==> config.mk <==
export PLATFORM = ihp-sg13g2
export DESIGN_NAME = afe_buf_wr_arbiter
export DESIGN_NICKNAME = d
export VERILOG_FILES = /design/src/rtl/afe_buf_wr_arbiter.sv
export SDC_FILE = /design/constraint.sdc
export NUM_CORES = 1
export LEC_CHECK = 0
export ABC_AREA = 0
export BUFFER_PORTS_ARGS = -buffer_cell sg13g2_buf_2
export CORE_MARGIN = 22
export CORE_UTILIZATION = 55
export CTS_BUF_LIST = sg13g2_buf_8
export DETAILED_ROUTE_END_ITERATION = 8
export GPL_TIMING_DRIVEN = 1
export PLACE_DENSITY = 0.8
export SLEW_MARGIN = 20
export SYNTH_ARGS = -nofsm -noshare
export SYNTH_HDL_FRONTEND = slang
export SYNTH_SLANG_ARGS = --single-unit
==> constraint.sdc <==
create_clock -name clk_i -period 1.8 [get_ports clk_i]
set_input_delay 0.36 -clock clk_i [delete_from_list [all_inputs] [get_ports clk_i]]
set_output_delay 0.36 -clock clk_i [all_outputs]
set_load 0.05 [all_outputs]
==> src/rtl/afe_buf_wr_arbiter.sv <==
// afe_buf_wr_arbiter: round-robin arbiter for the shared AFE sample buffer write port
// with a programmable grant watchdog that reclaims the port from silent requesters.
module afe_buf_wr_arbiter #(
   parameter int NUM_ADCS = 4,
   parameter int ID_WIDTH = $clog2(NUM_ADCS),
   parameter int TO_WIDTH = 8
) (
   input  logic                clk_i,
   input  logic                rst_i,
   input  logic                en_i,
   input  logic [NUM_ADCS-1:0] req_i,
   input  logic [NUM_ADCS-1:0] grant_ack_i,
   input  logic [TO_WIDTH-1:0] timeout_lim_i,
   output logic [NUM_ADCS-1:0] grant_o,
   output logic [ID_WIDTH-1:0] grant_id_o,
   output logic                busy_o,
   output logic                timeout_evt_o,
   output logic [ID_WIDTH-1:0] timeout_id_o
);
   typedef enum logic {S_IDLE, S_GRANT} state_t;
   state_t              r_state;
   logic [ID_WIDTH-1:0] r_ptr;
   logic [TO_WIDTH-1:0] r_cnt;
   logic [ID_WIDTH-1:0] w_win;
   logic [ID_WIDTH-1:0] w_next_ptr;
   logic                w_ack;
   logic                w_req;
   logic                w_to;
   logic                w_rel;
   // scan downward so the requester closest above the pointer is written last and wins
   always_comb begin
      w_win = '0;
      for (int k = NUM_ADCS - 1; k >= 0; k--)
         if (req_i[ID_WIDTH'((int'(r_ptr) + k) % NUM_ADCS)])
            w_win = ID_WIDTH'((int'(r_ptr) + k) % NUM_ADCS);
   end
   assign w_next_ptr = (int'(grant_id_o) == NUM_ADCS - 1) ? '0 : grant_id_o + ID_WIDTH'(1);
   assign w_ack      = grant_ack_i[grant_id_o];
   assign w_req      = req_i[grant_id_o];
   assign w_to       = (timeout_lim_i != '0) && (r_cnt == timeout_lim_i - TO_WIDTH'(1));
   assign w_rel      = w_ack || !w_req || w_to;
   always_ff @(posedge clk_i) begin
      if (rst_i) begin
         r_state       <= S_IDLE;
         r_ptr         <= '0;
         r_cnt         <= '0;
         grant_o       <= '0;
         grant_id_o    <= '0;
         busy_o        <= 1'b0;
         timeout_evt_o <= 1'b0;
         timeout_id_o  <= '0;
      end else begin
         timeout_evt_o <= 1'b0;
         if (r_state == S_IDLE) begin
            if (en_i && |req_i) begin
               grant_o    <= NUM_ADCS'(1) << w_win;
               grant_id_o <= w_win;
               busy_o     <= 1'b1;
               r_cnt      <= '0;
               r_state    <= S_GRANT;
            end
         end else if (w_rel) begin
            grant_o <= '0;
            busy_o  <= 1'b0;
            r_ptr   <= w_next_ptr;
            r_state <= S_IDLE;
            // only a pure watchdog expiry is reported; ack or withdrawal take precedence
            if (!w_ack && w_req) begin
               timeout_evt_o <= 1'b1;
               timeout_id_o  <= grant_id_o;
            end
         end else if (r_cnt != '1) begin
            r_cnt <= r_cnt + TO_WIDTH'(1);
         end
      end
   end
endmodule

==> results.tsv, run 1 <==
stage	metric	value	unit
critical_path	setup.worst_path.class	in2reg	
critical_path	r2r_start	r_cnt[0]$_SDFFE_PP0P_	
critical_path	worst_setup_path_end_kind	flop	
sta	fanout_violations	0	
floorplanning	die_h	113	µm
critical_path	crit_path_max_incr_delay	0.23	ns
synthesis	ys_seq_elements	21	
finish	regArea	0.00103	mm²
drt	remaining_drc_errors	0	
global_route	first_global_vias	1427	
place	port_buffers	28	
drt	dr.pass1.iters	4	
drt	vias	1439	
pwr	clkPwrFrac	0.297	
pwr	switching_share	0.194	
min_path	min_from	r_ptr[0]$_SDFFE_PP0P_	
critical_path	cp_cell_sequence	buf_2 -> nor3_2 -> a21oi_1 -> or4_1 -> a221oi_1 -> a21o_2 -> buf_1 -> nor3_1 -> o21ai_1	
synthesis	postSynthCellCount	181	
synthesis	ys.flop_type	dfrbpq_1	
finish	layout.nets	257	
sta	slew_viol_final	0	
clocking	clockBufferDepth	2	
drt	antenna_left	0	
drt	wl	5460	µm
finish	finalCoreUtilization	0.672	
status	status	complete, no violations	
clocking	cts-root-buf	buf_8	
floorplanning	coreArea	0.00470	mm²
global_route	overflow	0	
pwr	pwr-share-comb	0.117	
clocking	cts_sinks	21	
drt	via_per_inst	6.02	
finish	areaGrowthSynthToFinish	19.5	%
critical_path	crit_fanout	7	
clocking	cts_tree	built	
finish	layout-drive-gt1-share	0.159	
synthesis	syn_area_per_cell	14.6	µm²
clocking	clkTransAtPathRegs	0.03	ns
drt	wl_per_cell	22.8	µm
critical_path	crit_path_top_delay_cell	a21o_2	
synthesis	ys_seq_area_frac	0.389	
sta	max_freq	617	MHz
floorplanning	initial_core_util	0.562	
sta	slew_headroom	0.878	
clocking	post-cts-setup-buffers	0	
finish	num_antenna_cells	0	
pwr	power.density	357	mW/mm²
global_route	antenna_found_initial	0	
finish	layout_commonest_cell	buf_2	
clocking	clk_latency	0.14	ns
place	gp_congestion	0.559	
sta	rsz0062_at_grt	false	
finish	multi_input_area	0.00150	mm²
sta	min_period_over_period	0.900	
floorplanning	ios	29	
critical_path	crit_start	timeout_lim_i[1]	
clocking	htreeDepth	2	
sta	tightest_slew	0.305	ns
sta	finalSetupTns	0	ns
sta	finalCriticalPeriod	1.62	ns
global_route	grt_pass1_wl	8730	µm
pwr	p_leak	109	nW
pwr	power.total	1.13	mW
synthesis	synthDistinctLibCells	32	
pwr	ir_drop	2700	µV
critical_path	cp-start-kind	primary input	
critical_path	crit_arrival	1.63	ns
synthesis	ys_warn_count	1	
pwr	p_switching	0.219	mW
floorplanning	tap_cells	0	
sta	final-hold-violation-count	0	
min_path	hp-class	reg2reg	
floorplanning	fp.dieArea	0.0128	mm²
floorplanning	die_x	113	µm
pwr	p_int	0.909	mW
synthesis	syn_area	0.00265	mm²
sta	fin_skew	0.00206	ns
finish	design_area	0.00316	mm²
finish	nFillCells	247	
finish	final_cell_mix	buf_2 (28), nand2_1 (22), dfrbpq_1 (21), tiehi (21), a21oi_1 (16)	
drt	drtIter0Drc	67	
sta	setup_viol	0	
global_route	grt_max_degree	9	
place	hpwl	4400	µm
pwr	pwr-share-seq	0.585	
global_route	grt_use_total	0.0609	
clocking	cts_inserted_buffers	5	
place	placed_cell_area	0.00303	mm²
flow_run	drv_cap	0	
floorplanning	rows	18	
critical_path	cp_data_required_time	1.81	ns
-- final timing paths --
check	end	slack [ns]	depth (start not counted)
max	r_cnt[1]$_SDFFE_PP0P_	0.18	9
min	r_ptr[0]$_SDFFE_PP0P_	0.29	2
max reg2reg	r_cnt[4]$_SDFFE_PP0P_	0.23	8
min reg2reg	r_ptr[0]$_SDFFE_PP0P_	0.29	2
-- per-layer routing --
metal | track usage | wire length [µm]
Metal2 | 0.174 | 3030
Metal3 | 0.0821 | 2200
Metal4 | 0 | 229
Metal5 | 0 | 0
-- cell type report --
| class | instances | share of cell area |
|---|---|---|
| clock buffers | 5 | 0.0373 |
| clock inverters | 3 | 0.00516 |
| inverters | 9 | 0.0155 |
| multi-input cells | 146 | 0.474 |
| flip-flops and latches | 21 | 0.325 |
| tie cells | 21 | 0.0482 |
| repair buffers | 34 | 0.0941 |
-- stage by stage --
step / setup slack [ns] / std cells / hold slack [ns]
after detailed placement: 0.00131 / 231 / 0.284
after floorplan: 0.266 / 201 / 0.269
after CTS: 0.140 / 239 / 0.292
final: 0.180 / 239 / 0.289
after global routing: 0.0345 / 239 / 0.308
after global placement: 0.0838 / 231 / 0.285
-- power by group through the flow --
stage,Clock (mW),Combinational [mW],Sequential (mW)
after floorplan,0,0.0761,0.678
after global placement,0,0.124,0.665
after detailed placement,0,0.130,0.666
after CTS,0.336,0.131,0.660
after global routing,0.355,0.145,0.662
final,0.335,0.132,0.660
-- logic make-up after synthesis --
| logic type | count (synthesis) | synth area share |
|---|---|---|
| AOI/OAI and AO/OA | 42 | 0.167 |
| and+or+nand+nor | 93 | 0.322 |
| muxes | 7 | 0.0556 |
| buffers and inverters | 13 | 0.0418 |
| DFF | 21 | 0.389 |
| xor gates and xnor gates | 4 | 0.0219 |
| other | 1 | 0.00274 |
-- critical path: cells and delay by family --
family	cells	cell delay [ns]
AO/OA/AOI/OAI	4	0.65
AND/OR/NAND/NOR	3	0.40
buffers and inverters	2	0.22
-- cell usage after synthesis, drive strengths merged (4+ instances only) --
library cell	number	share of area
nand2	22	0.060
dfrbpq	21	0.39
a21oi	18	0.066
nor2	15	0.041
nor3	13	0.047
o21ai	11	0.038
nand3	10	0.034
a21o	9	0.043
inv	9	0.019
nand2b	8	0.027
nor2b	7	0.024
mux2	6	0.041
buf	4	0.023
or4	4	0.022
-- registers in the layout, summed over array words and instances (netlist names) --
name	count
r_state	1
timeout_evt_o	1
busy_o	1
grant_o	4
r_cnt	8
r_ptr	2
timeout_id_o	2
grant_id_o	2
-- repair_timing --
| item | 4_1_cts | 5_1_grt |
|---|---|---|
| endpoints found under the setup margin | 0 | 1 |
| hold endpoints to repair | 0 | 0 |
| resized for setup | 0 | 1 |
| hold buffers | 0 | 0 |
Power figures use the tool's default switching activity.
==> run 2, diff against run 1 <==
- CELL_PAD_IN_SITES_DETAIL_PLACEMENT: default -> 0
- CELL_PAD_IN_SITES_GLOBAL_PLACEMENT: default -> 1
- CORE_UTILIZATION: 55 -> 45
- PLACE_DENSITY: 0.8 -> 0.84
==> results.tsv, run 2 (synthesis results as in run 1) <==
stage	metric	value	unit	change
status	status	complete, no violations		unchanged
global_route	first_global_vias	1407		was 1427
floorplanning	die_x	121	µm	was 113 µm
floorplanning	coreArea	0.00577	mm²	was 0.00470 mm²
clocking	cts-root-buf	buf_8		unchanged
global_route	antenna_found_initial	0		unchanged
drt	wl_per_cell	21.9	µm	was 22.8 µm
sta	max_freq	619	MHz	was 617 MHz
floorplanning	initial_core_util	0.458		was 0.562
clocking	cts_inserted_buffers	5		unchanged
sta	tightest_slew	0.322	ns	was 0.305 ns
critical_path	setup.worst_path.class	in2reg		unchanged
finish	nFillCells	349		was 247
pwr	ir_drop	2420	µV	was 2700 µV
clocking	post-cts-setup-buffers	0		unchanged
drt	route.metal3.wl	2260	µm	was 2200 µm
pwr	pwr-share-comb	0.118		was 0.117
place	gp_congestion	0.537		was 0.559
clocking	cts_sinks	21		unchanged
critical_path	cp_data_required_time	1.81	ns	about the same
critical_path	cp-start-kind	primary input		unchanged
critical_path	crit_path_top_delay_cell	a21o_1		was a21o_2
clocking	clkTransAtPathRegs	0.03	ns	about the same
global_route	grt_max_degree	9		unchanged
finish	areaGrowthSynthToFinish	19.8	%	was 19.5%
sta	fanout_violations	0		unchanged
floorplanning	die_h	121	µm	was 113 µm
global_route	overflow	0		unchanged
finish	layout-drive-gt1-share	0.154		was 0.159
critical_path	reg2reg_to	r_cnt[5]$_SDFFE_PP0P_		was r_cnt[4]$_SDFFE_PP0P_
global_route	grt_pass1_wl	8410	µm	was 8730 µm
finish	reg_top3	r_cnt (8), grant_o (4)		unchanged
drt	remaining_drc_errors	0		unchanged
critical_path	worst_setup_path_end_kind	flop		unchanged
floorplanning	rows	20		was 18
drt	via_per_inst	5.90		was 6.02
pwr	p_leak	173	nW	was 109 nW
critical_path	crit_fanout	8		was 7
floorplanning	tap_cells	0		unchanged
clocking	clk_latency	0.14	ns	about the same
drt	wl_metal4	119	µm	was 229 µm
drt	wl	5260	µm	was 5460 µm
finish	layout.nets	258		was 257
pwr	clkPwrFrac	0.296		was 0.297
sta	setup_viol	0		unchanged
drt	antenna_left	0		unchanged
min_path	hp-class	reg2reg		unchanged
critical_path	worstSetupEndpoint	r_cnt[2]$_SDFFE_PP0P_		was r_cnt[1]$_SDFFE_PP0P_
critical_path	reg2regPathDepth	7		was 8
clocking	clockBufferDepth	2		unchanged
sta	min_period_over_period	0.898		was 0.900
clocking	htreeDepth	2		unchanged
finish	largest_register	r_cnt		unchanged
sta	slew_viol_final	0		unchanged
floorplanning	ios	29		unchanged
critical_path	crit_start	timeout_lim_i[1]		unchanged
drt	dr.pass1.iters	4		unchanged
place	port_buffers	28		unchanged
sta	layout_setup_ws	0.184	ns	was 0.180 ns
sta	slew_headroom	0.871		was 0.878
critical_path	crit_path_max_incr_delay	0.25	ns	was 0.23 ns
finish	largest_reg_flops	8		unchanged
floorplanning	fp.dieArea	0.0146	mm²	was 0.0128 mm²
sta	finalCriticalPeriod	1.62	ns	about the same
place	dp_worst_setup_slack	0.0460	ns	was 0.00131 ns
finish	final_cell_mix	buf_2 (28), nand2_1 (22), dfrbpq_1 (21), tiehi (21), a21oi_1 (16)		unchanged
sta	fin_skew	0.000762	ns	was 0.00206 ns
sta	finalSetupTns	0	ns	unchanged
pwr	p_switching	0.216	mW	was 0.219 mW
critical_path	reg2reg_slack	0.22	ns	was 0.23 ns
flow_run	drv_cap	0		unchanged
sta	hold_ws	0.305	ns	was 0.289 ns
pwr	power.density	355	mW/mm²	was 357 mW/mm²
finish	final_cells	240		was 239
pwr	switching_share	0.192		was 0.194
finish	finalCoreUtilization	0.549		was 0.672
critical_path	crit_arrival	1.63	ns	about the same
sta	rsz0062_at_grt	false		unchanged
place	dp.cells	232		was 231
clocking	cts_tree	built		unchanged
drt	vias	1415		was 1439
clocking	cts-hold-fix-buffers	0		unchanged
critical_path	cp_cell_sequence	buf_2 -> nor3_2 -> a21oi_1 -> or4_1 -> a221oi_1 -> a21o_1 -> buf_1 -> nor3_1 -> o21ai_1		was buf_2 -> nor3_2 -> a21oi_1 -> or4_1 -> a221oi_1 -> a21o_2 -> buf_1 -> nor3_1 -> o21ai_1
finish	num_antenna_cells	0		unchanged
drt	metal2Wirelength	2880	µm	was 3030 µm
drt	drtIter0Drc	85		was 67
critical_path	r2r_start	r_cnt[0]$_SDFFE_PP0P_		unchanged
finish	layout_commonest_cell	buf_2		unchanged
clocking	post_cts_resized	0		unchanged
global_route	grt_use_total	0.0521		was 0.0609
place	hpwl	4320	µm	was 4400 µm
pwr	pwr-share-seq	0.586		was 0.585
sta	final-hold-violation-count	0		unchanged
pwr	p_int	0.909	mW	about the same
[run 2: cell types whose count changed in the layout (fill, tap and decap cells not counted)]
cell | previous run | this run
a21o_2 | 1 | 0
a21o_1 | 8 | 9
buf_1 | 6 | 7
[run 2: critical path, delay by kind of cell]
kind | cells | cell delay (ns)
compound gates | 4 | 0.63
simple gates | 3 | 0.41
buf+inv | 2 | 0.22
[run 2: worst min-delay path by stage]
stage	slack [ns]	startpoint	depth (start not counted)	to
detailed placement	0.29	r_ptr[0]$_SDFFE_PP0P_	2	r_ptr[0]$_SDFFE_PP0P_
CTS	0.30	r_ptr[0]$_SDFFE_PP0P_	2	r_ptr[0]$_SDFFE_PP0P_
global placement	0.29	r_ptr[0]$_SDFFE_PP0P_	2	r_ptr[0]$_SDFFE_PP0P_
finish	0.31	r_ptr[0]$_SDFFE_PP0P_	2	r_ptr[0]$_SDFFE_PP0P_
floorplan	0.27	r_ptr[0]$_SDFFE_PP0P_	2	r_ptr[0]$_SDFFE_PP0P_
global route	0.32	grant_o[0]$_SDFFE_PP0P_	1	grant_o[0]$_SDFFE_PP0P_
[run 2: routing by layer]
layer	vias to the layer above	GRT usage	share of wire
Metal4	0	0	0.023
Metal3	25	0.0753	0.43
Metal2	632	0.142	0.55
Metal5	-	0	0
Metal1	758	-	-
[run 2: area by class of cell]
| cell class | count | area (µm²) | share of cell area |
|---|---|---|---|
| clock buffer | 5 | 118 | 0.0372 |
| clock inverter | 3 | 16.3 | 0.00515 |
| inverter | 9 | 49.0 | 0.0155 |
| multi-input combinational | 146 | 1500 | 0.473 |
| sequential | 21 | 1030 | 0.325 |
| tie | 21 | 152 | 0.0481 |
| timing repair buffer | 35 | 305 | 0.0962 |
[run 2: through the flow]
stage	cell area [µm²]	power (mW)
6_report	3170	1.13
2_1_floorplan	2790	0.754
3_3_place_gp	3030	0.793
4_1_cts	3170	1.13
3_5_place_dp	3030	0.797
5_1_grt	3170	1.17
[run 2: power by group through the flow]
stage | logic [mW] | clock network (mW) | registers [mW]
6_report | 0.132 | 0.333 | 0.660
5_1_grt | 0.147 | 0.361 | 0.661
4_1_cts | 0.132 | 0.341 | 0.660
3_5_place_dp | 0.132 | 0 | 0.665
3_3_place_gp | 0.128 | 0 | 0.665
2_1_floorplan | 0.0761 | 0 | 0.678
